<file path="config.mk">
export PLATFORM = ihp-sg13g2
export DESIGN_NAME = fetch_stage_flat
export DESIGN_NICKNAME = d
export VERILOG_FILES = /design/src/rtl/fetch_stage_if.sv /design/src/rtl/fetch_stage.sv /design/src/flat_wrapper.sv
export SDC_FILE = /design/constraint.sdc
export NUM_CORES = 1
export LEC_CHECK = 0
export ABC_AREA = 0
export BUFFER_PORTS_ARGS = -buffer_cell sg13g2_buf_2
export CAP_MARGIN = 10
export CORE_AREA = 24 24 171 174
export CTS_BUF_LIST = sg13g2_buf_8
export DETAILED_ROUTE_END_ITERATION = 10
export DIE_AREA = 0 0 195 198
export PLACE_DENSITY = 0.87
export SLEW_MARGIN = 25
export SYNTH_ARGS = -nofsm -noshare
export SYNTH_HDL_FRONTEND = slang
export SYNTH_SLANG_ARGS = --single-unit
</file>
<file path="constraint.sdc">
create_clock -name CLK -period 3.42 [get_ports CLK]
set_input_delay 0.171 -clock CLK [delete_from_list [all_inputs] [get_ports CLK]]
set_output_delay 0.171 -clock CLK [all_outputs]
set_load 0.03 [all_outputs]
</file>
<file path="src/rtl/fetch_stage_if.sv">
// Fetch-stage bus: icache request/response, hazard and redirect controls
// coming in, and the IF/ID latch feed going out.
interface fetch_stage_if;
    logic        iREN;
    logic [31:0] iaddr;
    logic [31:0] iload;
    logic        ihit;
    logic        stall;
    logic        redirect;
    logic [31:0] redirect_pc;
    logic        halt;
    logic [31:0] instru;
    logic [31:0] nPC;
    logic        deen;
    logic        flush;

    // master: the fetch stage itself
    modport master (
        output iREN, iaddr, instru, nPC, deen, flush,
        input  iload, ihit, stall, redirect, redirect_pc, halt
    );

    // slave: icache, hazard unit and IF/ID latch seen as one environment
    modport slave (
        input  iREN, iaddr, instru, nPC, deen, flush,
        output iload, ihit, stall, redirect, redirect_pc, halt
    );
endinterface

</file>
<file path="src/rtl/fetch_stage.sv">
// Instruction-fetch stage: owns the PC, reads the icache, absorbs decode
// stalls in a one-entry hold buffer, handles redirects and halt.
module fetch_stage #(
    parameter logic [31:0] PC_INIT = 32'h0000_0000,
    parameter int          WORD_W  = 32
) (
    input  logic          CLK,
    input  logic          RST,
    fetch_stage_if.master bus
);

    typedef enum logic [1:0] {
        RUN    = 2'd0,
        HOLD   = 2'd1,
        HALTED = 2'd2
    } state_t;

    state_t             state_reg, state_next;
    logic [WORD_W-1:0]  pc_reg, pc_next;
    logic [WORD_W-1:0]  hold_instr_reg, hold_instr_next;
    logic [WORD_W-1:0]  hold_pc_reg, hold_pc_next;
    logic [WORD_W-1:0]  pc_plus4;
    logic [WORD_W-1:0]  hold_pc_plus4;

    logic               iren;
    logic [WORD_W-1:0]  instru;
    logic [WORD_W-1:0]  npc;
    logic               deen;
    logic               flush;

    assign pc_plus4      = pc_reg + WORD_W'(4);
    assign hold_pc_plus4 = hold_pc_reg + WORD_W'(4);

    always_comb begin
        state_next      = state_reg;
        pc_next         = pc_reg;
        hold_instr_next = hold_instr_reg;
        hold_pc_next    = hold_pc_reg;
        iren            = 1'b0;
        instru          = '0;
        npc             = '0;
        deen            = 1'b0;
        flush           = 1'b0;

        case (state_reg)
            RUN: begin
                iren   = 1'b1;
                instru = bus.iload;
                npc    = pc_plus4;
            end
            HOLD: begin
                instru = hold_instr_reg;
                npc    = hold_pc_plus4;
            end
            default: ;
        endcase

        if (bus.redirect) begin
            // Redirect wins over everything; a same-cycle hit is stale.
            flush           = 1'b1;
            pc_next         = {bus.redirect_pc[WORD_W-1:2], 2'b00};
            hold_instr_next = '0;
            hold_pc_next    = '0;
            state_next      = RUN;
        end else if (bus.halt && (state_reg != HALTED)) begin
            // Anything held is younger than the halt, so it is dropped.
            hold_instr_next = '0;
            hold_pc_next    = '0;
            state_next      = HALTED;
        end else begin
            case (state_reg)
                RUN: begin
                    if (bus.ihit) begin
                        pc_next = pc_plus4;
                        if (bus.stall) begin
                            hold_instr_next = bus.iload;
                            hold_pc_next    = pc_reg;
                            state_next      = HOLD;
                        end else begin
                            deen = 1'b1;
                        end
                    end
                end
                HOLD: begin
                    if (!bus.stall) begin
                        deen       = 1'b1;
                        state_next = RUN;
                    end
                end
                default: ;
            endcase
        end

        // Outputs are forced quiet for as long as reset is held.
        if (RST) begin
            iren   = 1'b0;
            instru = '0;
            npc    = '0;
            deen   = 1'b0;
            flush  = 1'b0;
        end
    end

    always_ff @(posedge CLK or posedge RST) begin
        if (RST) begin
            state_reg      <= RUN;
            pc_reg         <= PC_INIT;
            hold_instr_reg <= '0;
            hold_pc_reg    <= '0;
        end else begin
            state_reg      <= state_next;
            pc_reg         <= pc_next;
            hold_instr_reg <= hold_instr_next;
            hold_pc_reg    <= hold_pc_next;
        end
    end

    assign bus.iREN   = iren;
    assign bus.iaddr  = pc_reg;
    assign bus.instru = instru;
    assign bus.nPC    = npc;
    assign bus.deen   = deen;
    assign bus.flush  = flush;

endmodule

</file>
<file path="src/flat_wrapper.sv">
// flat-port wrapper written by rule: the top's interface ports become plain ports
module fetch_stage_flat 
#(
    parameter logic [31:0] PC_INIT = 32'h0000_0000,
    parameter int          WORD_W  = 32
)
  (CLK, RST, bus_iREN, bus_iaddr, bus_instru, bus_nPC, bus_deen, bus_flush, bus_iload, bus_ihit, bus_stall, bus_redirect, bus_redirect_pc, bus_halt);
  fetch_stage_if bus_i ();
  input  logic CLK;
  input  logic RST;
  output wire logic [$bits(bus_i.iREN)-1:0] bus_iREN;
  output wire logic [$bits(bus_i.iaddr)-1:0] bus_iaddr;
  output wire logic [$bits(bus_i.instru)-1:0] bus_instru;
  output wire logic [$bits(bus_i.nPC)-1:0] bus_nPC;
  output wire logic [$bits(bus_i.deen)-1:0] bus_deen;
  output wire logic [$bits(bus_i.flush)-1:0] bus_flush;
  input wire logic [$bits(bus_i.iload)-1:0] bus_iload;
  input wire logic [$bits(bus_i.ihit)-1:0] bus_ihit;
  input wire logic [$bits(bus_i.stall)-1:0] bus_stall;
  input wire logic [$bits(bus_i.redirect)-1:0] bus_redirect;
  input wire logic [$bits(bus_i.redirect_pc)-1:0] bus_redirect_pc;
  input wire logic [$bits(bus_i.halt)-1:0] bus_halt;
  assign bus_iREN = bus_i.iREN;
  assign bus_iaddr = bus_i.iaddr;
  assign bus_instru = bus_i.instru;
  assign bus_nPC = bus_i.nPC;
  assign bus_deen = bus_i.deen;
  assign bus_flush = bus_i.flush;
  assign bus_i.iload = bus_iload;
  assign bus_i.ihit = bus_ihit;
  assign bus_i.stall = bus_stall;
  assign bus_i.redirect = bus_redirect;
  assign bus_i.redirect_pc = bus_redirect_pc;
  assign bus_i.halt = bus_halt;
  fetch_stage #(.PC_INIT(PC_INIT), .WORD_W(WORD_W)) u_core (.CLK(CLK), .RST(RST), .bus(bus_i));
endmodule
</file>
[Word-level counts from Yosys, hierarchy flattened]
Index checks and enable logic that the tools add are counted.
Storage, ports and cells
  flip-flop bits (word level): 98
  output and inout bits: 99
  word-level logic and storage cells: 57
Cells by class
  $add $sub $neg: 2
  eq/ne operators: 6
  mux-type cells: 34
  reductions and logical operators: 11
Operators by type and width (count)
  32-bit two-way mux: 16
  32-bit case mux with 2 select lines: 2
  32-bit by 3-bit adder with 32-bit output (second input constant): 2
  4-bit by 3-bit inequality test with 1-bit output (second input constant): 3
  2-bit two-way mux: 5
  1-bit two-way mux: 9
  3-bit nonzero test: 3
  3-bit AND reduction: 2
  2-bit inequality test (second input constant): 2
  2-bit case mux with 2 select lines: 1
  4-bit AND reduction: 1
  2-bit nonzero test: 2
  4-bit nonzero test: 1
  2-bit by 1-bit equality test with 1-bit output (second input constant): 1
  2-bit logical NOT: 1
  1-bit case mux with 2 select lines: 1
  1-bit logical AND: 1

[Depth between registers and ports, before layout]
Gate-level depths: netlist of run 1.
  depth in word-level cells: 6
  gate-level depth with buffers: 9

[Least setup slack after synthesis of run 1]
No wires, ideal clock.
  path kind: in2out
  start point: in RST
  end point: out bus_instru[28]
  arrival: 2.547 ns
  setup slack: 0.702 ns
  stages on the path: 8
  buffers on the path: 3
  path through: buf_2 > inv_1 > nand2_2 > inv_1 > buf_2 > buf_2 > a22oi_1 > inv_1
On the way
  cells in the longest elaborated chain, start to end: 1
Ends and longest elaborated chain
  start: declaration: line flat_wrapper.sv:10  | input logic RST;
  32-bit two-way mux: line fetch_stage.sv:95  | if (RST) begin
  end: declaration: line flat_wrapper.sv:13  | output wire logic [$bits(bus_i.instru)-1:0] bus_instru;
Every way passes these cells.

[Final worst setup path of run 1]
  start point: reg u_core.pc_reg[7], in the netlist u_core.bus.iaddr[7]
  end point: out bus_nPC[28]
On the way
  cells in the longest elaborated chain, start to end: 3
Ends and longest elaborated chain
  start: declaration: line fetch_stage.sv:19  | logic [WORD_W-1:0] pc_reg, pc_next;
  start signal: assignment: line fetch_stage.sv:112  | pc_reg <= pc_next;
  32-bit by 3-bit adder with 32-bit output: line fetch_stage.sv:31  | assign pc_plus4 = pc_reg + WORD_W'(4);
  32-bit case mux with 2 select lines: line fetch_stage.sv:45  | case (state_reg)
  32-bit two-way mux: line fetch_stage.sv:95
  end: declaration: line flat_wrapper.sv:14  | output wire logic [$bits(bus_i.nPC)-1:0] bus_nPC;
Every way passes these cells.

==> flow_summary.json, run 1 <==
{
  "finalNonFillerCells": 958,
  "die_h_um": 198,
  "largest_register_ffs": 32,
  "dp_cells": 939,
  "grt_pass1_wl_mm": 40.55,
  "dieArea_um2": 38610,
  "htreeDepth": 4,
  "max_freq_mhz": 423.0,
  "slew_violations": 0,
  "status": "finished with violations",
  "fillers": 1167,
  "syn_avg_cell_area_um2": 14.79,
  "drv_fanout": 1,
  "root_buffer": "buf_8",
  "cts_resized": 0,
  "period_needed_ns": 2.364,
  "switchingPower_mw": 0.5431,
  "clk_pin_slew_ns": 0.03,
  "io_pins": 169,
  "p_seq_share_pct": 61.6,
  "gp_congestion": 0.5607,
  "grt-ovfl-total": 0,
  "yosysWarnings": 1,
  "skew_ns": 0.004898,
  "area_growth_pct": 12.06,
  "coreArea_um2": 21650,
  "antenna_found_initial": 0,
  "irDropWorstVdd_v": 0.006016,
  "rsz0062_at_grt": "no",
  "track_usage_pct": 9.071,
  "cap_viol_max_count": 0,
  "synth_seq_area_share_pct": 39.67,
  "avgRoutedWirePerCell_um": 27.68,
  "hold_viol_final": 0,
  "grt_max_degree": 17,
  "path_class": "reg2out",
  "insertion_delay_ns": 0.23,
  "postCtsSetupBuffers": 0,
  "p_per_area_nw_per_um2": 197.7,
  "route.antenna.remaining_nets": 0,
  "worstSetupEndpointType": "output pin",
  "p_int_mw": 2.029,
  "syn_inst": 785,
  "die_x_um": 195,
  "reg2reg_depth": 8,
  "drcViolationCount": 0,
  "synthFlopType": "dfrbpq_1",
  "fin_setup_tns_ns": 0,
  "leakage_nw": 608.6,
  "synth_area_um2": 11610,
  "row_count": 39,
  "required_ns": 3.25,
  "synth_top_area_share_pct": 39.67,
  "comb_power_share_pct": 13.7,
  "numCtsBuffers": 17,
  "drtIter0Drc": 402,
  "cts_tree": "done",
  "synth_area_leader_cell": "dfrbpq_1",
  "first_pass_iters": 4,
  "cts_sinks": 94,
  "critPathArrivalTime_ns": 2.19,
  "holdWs_ns": 0.09719,
  "num_tap_cells": 0,
  "postLayoutCoreUtil_pct": 60.10,
  "pwr-share-clk_pct": 24.7,
  "drive_above_1_share_pct": 21.71,
  "grt_pass1_vias": 5895,
  "synth_area_leaders": "dfrbpq_1, a22oi_1, xnor2_1, inv_1, nand2_1",
  "critical_path.max_fanout": 8,
  "ys_types": 35,
  "tightest_slew_ns": 0.6264,
  "setup_viol": 0,
  "swShare_pct": 21.11,
  "vias": 5921,
  "min_path_cells": 2,
  "cts_buffer_depth": 2,
  "antennaDiodeCount": 0,
  "startpoint_type": "flip-flop",
  "dp_hpwl_mm": 21.49,
  "io_buffers": 162,
  "violations": "fanout limit",
  "slew_headroom_pct": 75.02,
  "synth_commonest_cells": "inv_1, a22oi_1, dfrbpq_1",
  "synth.most_common_cell": "inv_1",
  "fin_nets": 1028,
  "hp-class": "in2reg",
  "initial_utilization_pct": 53.63,
  "wl_mm": 26.51,
  "vias_per_cell": 6.181,
  "ys_ff_latch": 94,
  "cts_hold_buffers": 0,
  "period_share_pct": 69.13
}
-- critical path, cell delays in order (launching register included) --
cell	delay (ns)
dfrbpq_1	0.27
and4_1	0.23
nand4_1	0.54
buf_1	0.26
or3_1	0.23
xnor2_1	0.12
o21ai_1	0.15
buf_2	0.16
-- kinds of logic after synthesis --
| logic type | count (synthesis) | share of synthesized area [%] |
|---|---|---|
| AO/OA/AOI/OAI | 169 | 14.77 |
| XOR/XNOR | 66 | 8.253 |
| buffers and inverters | 206 | 14.63 |
| flip-flops | 94 | 39.67 |
| AND/OR/NAND/NOR | 235 | 20.43 |
| multiplexers | 14 | 2.188 |
| other | 1 | 0.06252 |
-- stage by stage --
step	cell area, um2	setup slack, ns	power [mW]
global route	13010	0.9239	2.661
CTS	13010	1.076	2.583
global placement	12600	1.374	1.944
floorplan	11630	0.7021	1.839
finish	13010	1.056	2.572
detailed placement	12600	1.335	1.953
-- placed cells by master (no fill, tap or decap), types with 13 or more instances in the layout --
| cell | netlist | routed |
|---|---|---|
| o21ai_1 | 53 | 53 |
| nor3_1 | 20 | 20 |
| a21oi_1 | 15 | 15 |
| nand3_1 | 24 | 24 |
| a22oi_1 | 100 | 100 |
| inv_1 | 121 | 123 |
| buf_1 | 33 | 74 |
| nor4_2 | 20 | 20 |
| xor2_1 | 13 | 13 |
| xnor2_1 | 53 | 53 |
| nand2_1 | 70 | 70 |
| buf_8 | 16 | 17 |
| nand4_1 | 14 | 14 |
| mux2_1 | 14 | 14 |
| dfrbpq_1 | 94 | 94 |
| nor2_1 | 27 | 27 |
| buf_2 | 24 | 162 |
-- final cells by class --
type | instances | area, um2 | share of cell area (%)
Multi-Input combinational cell | 484 | 5302 | 40.74
Clock inverter | 2 | 10.89 | 0.08366
Clock buffer | 17 | 401.0 | 3.081
Tie cell | 4 | 29.03 | 0.2231
Inverter | 121 | 658.6 | 5.061
Timing Repair Buffer | 236 | 2007 | 15.42
Sequential cell | 94 | 4605 | 35.39
-- path summary, 6_finish.rpt --
path                                                          to                                   from  slack (ns)
max in group asynchronous        u_core.bus.iaddr[9]$_DFFE_PP0P_                                    RST        2.14
setup reg to reg                u_core.bus.iaddr[20]$_DFFE_PP0P_        u_core.bus.iaddr[7]$_DFFE_PP0P_        1.42
min in group asynchronous     u_core.hold_pc_reg[31]$_DFFE_PP0P_                                    RST        0.50
hold / removal                   u_core.state_reg[1]$_DFFE_PP0P_                           bus_redirect         0.1
setup / recovery                                     bus_nPC[28]        u_core.bus.iaddr[7]$_DFFE_PP0P_        1.06
hold reg to reg            u_core.hold_instr_reg[28]$_DFFE_PP0P_  u_core.hold_instr_reg[28]$_DFFE_PP0P_        0.32
-- power by group through the flow --
stage | registers [mW] | logic [mW] | clock network (mW)
after floorplan | 1.61 | 0.229 | 0
after global placement | 1.60 | 0.349 | 0
after detailed placement | 1.60 | 0.356 | 0
after CTS | 1.58 | 0.357 | 0.643
after global routing | 1.59 | 0.386 | 0.686
final | 1.58 | 0.353 | 0.635
-- layer usage --
layer | vias up | global-route usage [%] | routed length (um)
Metal1 | 3058 | - | -
Metal2 | 2666 | 23.10 | 13790
Metal3 | 192 | 14.14 | 11570
Metal4 | 5 | 0.1153 | 1121
Metal5 | - | 0 | 35
Note: power is estimated with default switching activity, not from simulation.
==> inputs of run 2 (changes only) <==
==> constraint.sdc (replaced) <==
create_clock -name CLK -period 2.3 [get_ports CLK]
set_input_delay 0.115 -clock CLK [delete_from_list [all_inputs] [get_ports CLK]]
set_output_delay 0.115 -clock CLK [all_outputs]
set_load 0.03 [all_outputs]
==> run 2 against run 1 <==
Effect of this change: the run still ends with fanout limit unresolved; clock power up 49%; global-route usage up 0.16 points; critical endpoint is now bus_nPC[20]; sequential share of layout area down 0.17 points; setup slack worse by 0.88 ns; largest cell class unchanged; wire length up 1.8%; critical path depth up 1; cell count up 0.73%; die area unchanged; sequential power up 49%; flip-flop and latch count unchanged; clock skew about the same; clock-buffer cell count unchanged.
==> flow_summary.json, run 2 (same netlist as run 1, synthesis figures left out) <==
{
  "cts_sinks": 94,
  "row_count": 39,
  "track_usage_pct": 9.226,
  "grt_max_degree": 17,
  "min_path_cells": 3,
  "final_area_um2": 13070,
  "place_area_um2": 12660,
  "antenna_found_initial": 0,
  "r2r_end": "u_core.bus.iaddr[19]$_DFFE_PP0P_",
  "num_tap_cells": 0,
  "critical_path.max_fanout": 8,
  "rsz0062_at_grt": "no",
  "startpoint_type": "flip-flop",
  "hold_path_end": "u_core.bus.iaddr[26]$_DFFE_PP0P_",
  "drtIter0Drc": 468,
  "avgRoutedWirePerCell_um": 27.96,
  "io_pins": 169,
  "largest_register_ffs": 32,
  "dp_hpwl_mm": 21.75,
  "postCtsSetupBuffers": 0,
  "slew_violations": 0,
  "die_h_um": 198,
  "irDropWorstVdd_v": 0.004668,
  "cts_buffer_depth": 2,
  "p_per_area_nw_per_um2": 293.1,
  "critPathArrivalTime_ns": 2.01,
  "multi_input_area_um2": 5302,
  "fillers": 1162,
  "cts_hold_buffers": 0,
  "hp-class": "in2reg",
  "holdWs_ns": 0.04659,
  "seq_area_um2": 4605,
  "leakage_nw": 604.3,
  "cts_resized": 0,
  "grt_pass1_vias": 5923,
  "first_pass_iters": 6,
  "period_share_pct": 92.37,
  "fin_nets": 1035,
  "vias_per_cell": 6.264,
  "status": "finished with violations",
  "crit_slowest_cell": "nand4_1",
  "route.antenna.remaining_nets": 0,
  "path_class": "reg2out",
  "initial_utilization_pct": 53.63,
  "max_freq_mhz": 470.7,
  "fin_setup_tns_ns": 0,
  "tightest_slew_ns": 0.4336,
  "final_common_cell": "buf_2",
  "cp_top_family": "simple AND/OR/NAND/NOR gates",
  "dieArea_um2": 38610,
  "worstHoldStart": "bus_redirect_pc[26]",
  "gp_congestion": 0.5729,
  "skew_ns": 0.004943,
  "coreArea_um2": 21650,
  "io_buffers": 162,
  "htreeDepth": 4,
  "worst-path-buf-inv": 3,
  "cap_viol_max_count": 0,
  "required_ns": 2.18,
  "root_buffer": "buf_8",
  "cp_cell_sequence": "and4_1 > nand4_1 > buf_1 > buf_1 > nor3_2 > mux2_1 > o21ai_1 > buf_2",
  "die_x_um": 195,
  "worstSetupEndpointType": "output pin",
  "cts_tree": "done",
  "setup_viol": 0,
  "insertion_delay_ns": 0.23,
  "drv_fanout": 1,
  "grt_pass1_wl_mm": 41.24,
  "r2r_setup_slack_ns": 0.56,
  "slew_headroom_pct": 82.71,
  "cpPeakStageDelay_ns": 0.37,
  "final_cell_mix": "buf_2, inv_1, a22oi_1",
  "wl_mm": 26.99,
  "grt-ovfl-total": 0,
  "area_growth_pct": 12.59,
  "drcViolationCount": 0,
  "clk_pin_slew_ns": 0.03,
  "vias": 6045,
  "reg2reg_depth": 7,
  "hold_viol_final": 0,
  "antennaDiodeCount": 0,
  "period_needed_ns": 2.124,
  "numCtsBuffers": 17,
  "crit_top_cell": "buf_1",
  "violations": "fanout limit",
  "r2r-start": "u_core.bus.iaddr[6]$_DFFE_PP0P_",
  "drive_above_1_share_pct": 22.18
}
-- run 2: cell types whose count changed in the layout (fill, tap and decap cells not counted), sizes merged --
cell  previous run  this run
buf            253       260
-- run 2: layout make-up --
cell class	instances	share of cell area, %
inverter	121	5.051
clock inverter	2	0.08326
timing repair buffer	243	15.81
sequential	94	35.22
tie	4	0.2220
clock buffer	17	3.067
multi-input combinational	484	40.55
-- run 2: stage by stage --
stage,total power [mW],utilization [%],setup WS (ns),instances
after detailed placement,2.908,58.48,0.4422,946
after global routing,3.956,60.38,0.03660,965
after floorplan,2.729,-,0.4589,788
after global placement,2.895,58.48,0.4454,946
after CTS,3.852,60.38,0.1675,965
final,3.832,60.38,0.1756,965
-- run 2: where the power goes --
part	switching, mW	internal (mW)
registers	0.0703	2.29
logic	0.338	0.192
clock network	0.404	0.541
-- run 2: per-layer routing --
metal / routed length (um) / global-route usage (%) / vias to the layer above
Metal1: - / - / 3069
Metal2: 13770 / 23.33 / 2724
Metal3: 11830 / 14.36 / 241
Metal4: 1310 / 0.3113 / 11
Metal5: 76 / 0 / -
-- run 2: worst max-delay path by stage --
stage | from | endpoint | cells past startpoint
after global routing | u_core.bus.iaddr[6]$_DFFE_PP0P_ | bus_nPC[20] | 8
final | u_core.bus.iaddr[6]$_DFFE_PP0P_ | bus_nPC[20] | 8
after floorplan | RST | bus_instru[28] | 8
after global placement | u_core.bus.iaddr[6]$_DFFE_PP0P_ | bus_nPC[27] | 7
after detailed placement | u_core.bus.iaddr[6]$_DFFE_PP0P_ | bus_nPC[27] | 7
after CTS | u_core.bus.iaddr[6]$_DFFE_PP0P_ | bus_nPC[27] | 7
-- run 2: worst min-delay path, cell delays in order --
cell,delay [ns]
buf_2,0.06
nand2_1,0.04
o21ai_1,0.04
==> inputs of run 3 (changes only) <==
--- a/config.mk
+++ b/config.mk
@@ -5,14 +5,15 @@
 export SDC_FILE = /design/constraint.sdc
 export NUM_CORES = 1
 export LEC_CHECK = 0
-export ABC_AREA = 0
+export ABC_AREA = 1
 export BUFFER_PORTS_ARGS = -buffer_cell sg13g2_buf_2
 export CAP_MARGIN = 10
-export CORE_AREA = 24 24 171 174
-export CTS_BUF_LIST = sg13g2_buf_8
+export CORE_AREA = 24 24 160 163
+export CTS_BUF_LIST = sg13g2_buf_4
 export DETAILED_ROUTE_END_ITERATION = 10
-export DIE_AREA = 0 0 195 198
-export PLACE_DENSITY = 0.87
+export DIE_AREA = 0 0 184 187
+export PLACE_DENSITY = 0.89
+export RECOVER_POWER = 50
 export SLEW_MARGIN = 25
 export SYNTH_ARGS = -nofsm -noshare
 export SYNTH_HDL_FRONTEND = slang
==> run 3 against run 2 <==
Effect of this change: the run ends with fanout limit, setup timing unresolved; synthesized area fell by 15%; wire length shrank 3.3%; register-to-register slack got worse by 0.62 ns; sequential share of layout area is 0.59 points higher; clock power shrank 28%; flip-flop and latch count unchanged.
==> flow_summary.json, run 3 <==
{
  "period_share_pct": 120.1,
  "period_needed_ns": 2.762,
  "critical_path.max_fanout": 4,
  "slew_headroom_pct": 81.92,
  "synth_seq_area_share_pct": 46.52,
  "synth-simple-area-share_pct": 23.32,
  "io_buffers": 162,
  "p_total_mw": 3.674,
  "die_x_um": 184,
  "dieArea_um2": 34410,
  "synth.most_common_cell": "nand2_1",
  "largest_register_ffs": 32,
  "wl_mm": 26.09,
  "synth_xor_area_share_pct": 2.786,
  "dp_cells": 969,
  "multi_input_area_um2": 4471,
  "path_class": "reg2out",
  "row_count": 36,
  "setup_viol": 16,
  "skew_ns": 0.01153,
  "drive_above_1_share_pct": 19.98,
  "synth_area_leaders": "dfrbpq_1, nand2_1, o21ai_1, inv_1, nand3_1",
  "pwr-share-clk_pct": 18.4,
  "initial_utilization_pct": 53.55,
  "synth_area_leader_cell": "dfrbpq_1",
  "synth_top_area_share_pct": 46.52,
  "grt_pass1_vias": 5946,
  "yosysWarnings": 1,
  "grt_pass1_wl_mm": 39.10,
  "first_pass_iters": 5,
  "synth_mux_area_share_pct": 0,
  "synth_area_um2": 9899,
  "required_ns": 2.18,
  "die_h_um": 187,
  "numCtsBuffers": 17,
  "ys_types": 25,
  "track_usage_pct": 9.934,
  "gp_congestion": 0.5640,
  "critPathArrivalTime_ns": 2.65,
  "drcViolationCount": 0,
  "grt-ovfl-total": 0,
  "area_growth_pct": 30.04,
  "dp_hpwl_mm": 19.52,
  "drv_fanout": 1,
  "syn_avg_cell_area_um2": 13.31,
  "status": "finished with violations",
  "drtIter0Drc": 365,
  "seq_area_um2": 4610,
  "startpoint_type": "flip-flop",
  "final_common_cell": "buf_1",
  "hold_viol_final": 0,
  "hp-class": "in2reg",
  "final_cell_mix": "buf_1, nand2_1, buf_2",
  "grt_max_degree": 17,
  "setup_slack_ns": -0.4621,
  "cts_tree": "done",
  "htreeDepth": 4,
  "worstSetupEndpointType": "output pin",
  "ys_ff_latch": 94,
  "io_pins": 169,
  "p_per_area_nw_per_um2": 285.4,
  "violations": "fanout limit, setup timing",
  "tightest_slew_ns": 0.4533,
  "antennaDiodeCount": 0,
  "wl_metal4_mm": 1.738,
  "cap_viol_max_count": 0,
  "switchingPower_mw": 0.8618,
  "rsz0062_at_grt": "yes",
  "place_area_um2": 11860,
  "finalNonFillerCells": 1056,
  "synth_comb_area_leader": "simple AND/OR/NAND/NOR gates",
  "vias": 6074,
  "comb_power_share_pct": 17.3,
  "final_area_um2": 12870,
  "synth_commonest_cells": "nand2_1, o21ai_1, inv_1",
  "swShare_pct": 23.46,
  "vias_per_cell": 5.752,
  "p_seq_share_pct": 64.3,
  "max_freq_mhz": 362.0,
  "r2r_setup_slack_ns": -0.06,
  "metal2Wirelength_mm": 13.15,
  "p_int_mw": 2.812,
  "avgRoutedWirePerCell_um": 24.70,
  "postLayoutCoreUtil_pct": 69.64,
  "synth-compound-area-share_pct": 17.81,
  "irDropWorstVdd_v": 0.004411,
  "syn_inst": 744,
  "synthFlopType": "dfrbpq_1",
  "slew_violations": 0,
  "highest_layer": "Metal5",
  "fin_nets": 1113,
  "leakage_nw": 423.4,
  "root_buffer": "buf_4",
  "coreArea_um2": 18490,
  "antenna_found_initial": 0,
  "cts_buffer_depth": 2,
  "cts_sinks": 94,
  "fillers": 921,
  "num_tap_cells": 0,
  "dr_wl_metal3_mm": 11.17,
  "route.antenna.remaining_nets": 0,
  "clk_pin_slew_ns": 0.05,
  "insertion_delay_ns": 0.29
}
## run 3: worst max-delay path, cell delays in order, from the launching register on
cell and delay, ns:
dfrbpq_1 0.20, nand3_1 0.13, nor2_2 0.11, nand2_2 0.07
buf_1 0.08, nor2_2 0.05, nand3_1 0.12, nor2_2 0.08
nand4_1 0.15, nor2_2 0.10, nand2_2 0.08, nor2_2 0.06
nand4_1 0.17, nor3_2 0.12, nand3_1 0.13, buf_4 0.11
nor3_2 0.10, buf_2 0.11, nand3_1 0.09, buf_1 0.10
nand3_1 0.05, a21oi_2 0.07, buf_8 0.10
## run 3: worst paths after layout
check,start,to,depth (start not counted)
setup reg to reg,u_core.bus.iaddr[4]$_DFFE_PP0P_,u_core.bus.iaddr[31]$_DFFE_PP0P_,17
hold / removal,bus_iload[12],u_core.hold_instr_reg[12]$_DFFE_PP0P_,3
hold reg to reg,u_core.hold_instr_reg[20]$_DFFE_PP0P_,u_core.hold_instr_reg[20]$_DFFE_PP0P_,2
setup / recovery,u_core.hold_pc_reg[4]$_DFFE_PP0P_,bus_nPC[27],22
max in group asynchronous,RST,u_core.bus.iaddr[19]$_DFFE_PP0P_,5
min in group asynchronous,RST,u_core.state_reg[1]$_DFFE_PP0P_,2
## run 3: layer usage
metal   vias up  GRT usage, %
Metal1     3082             -
Metal5        -             0
Metal2     2703         24.78
Metal4       11         1.014
Metal3      278         15.24
## run 3: timing repair
| action | in CTS | in global routing |
|---|---|---|
| hold buffers | 0 | 10 |
| setup buffers | 59 | 17 |
| pin swaps | 19 | 16 |
| setup endpoints to repair | 13 | 29 |
| resized for setup | 26 | 34 |
| hold endpoints to repair | 0 | 10 |
## run 3: area by class of cell
class                   count  share of cell area [%]
flip-flops and latches     94                   35.81
multi-input cells         493                   34.73
repair buffers            318                   21.76
inverters                 115                   4.919
clock buffers              17                   1.917
clock inverters            15                  0.6342
tie cells                   4                  0.2255
## run 3: logic make-up (layout without fill, tap and decap cells)
logic type	after synthesis	count (layout)
compound gates	188	188
other cells	1	4
buf+inv	156	465
flops	94	94
simple gates	286	286
xor+xnor	19	19
## run 3: stage by stage
stage / setup slack, ns / setup TNS, ns / hold WS (ns)
after detailed placement: -0.1300 / -0.6079 / 0.2823
after floorplan: -0.3072 / -2.375 / 0.2392
final: -0.4621 / -3.684 / 0.01354
after global routing: -0.6479 / -6.923 / 0.001481
after CTS: -0.3267 / -3.425 / 0.0004893
after global placement: -0.005309 / -0.005309 / 0.2794
## run 3: power by group through the flow
stage               clock network [mW]  registers (mW)  logic [mW]
floorplan                            0            2.44       0.315
global placement                     0            2.39       0.594
detailed placement                   0            2.39       0.605
CTS                              0.678            2.36       0.622
global route                     0.746            2.37       0.689
finish                           0.677            2.36       0.636
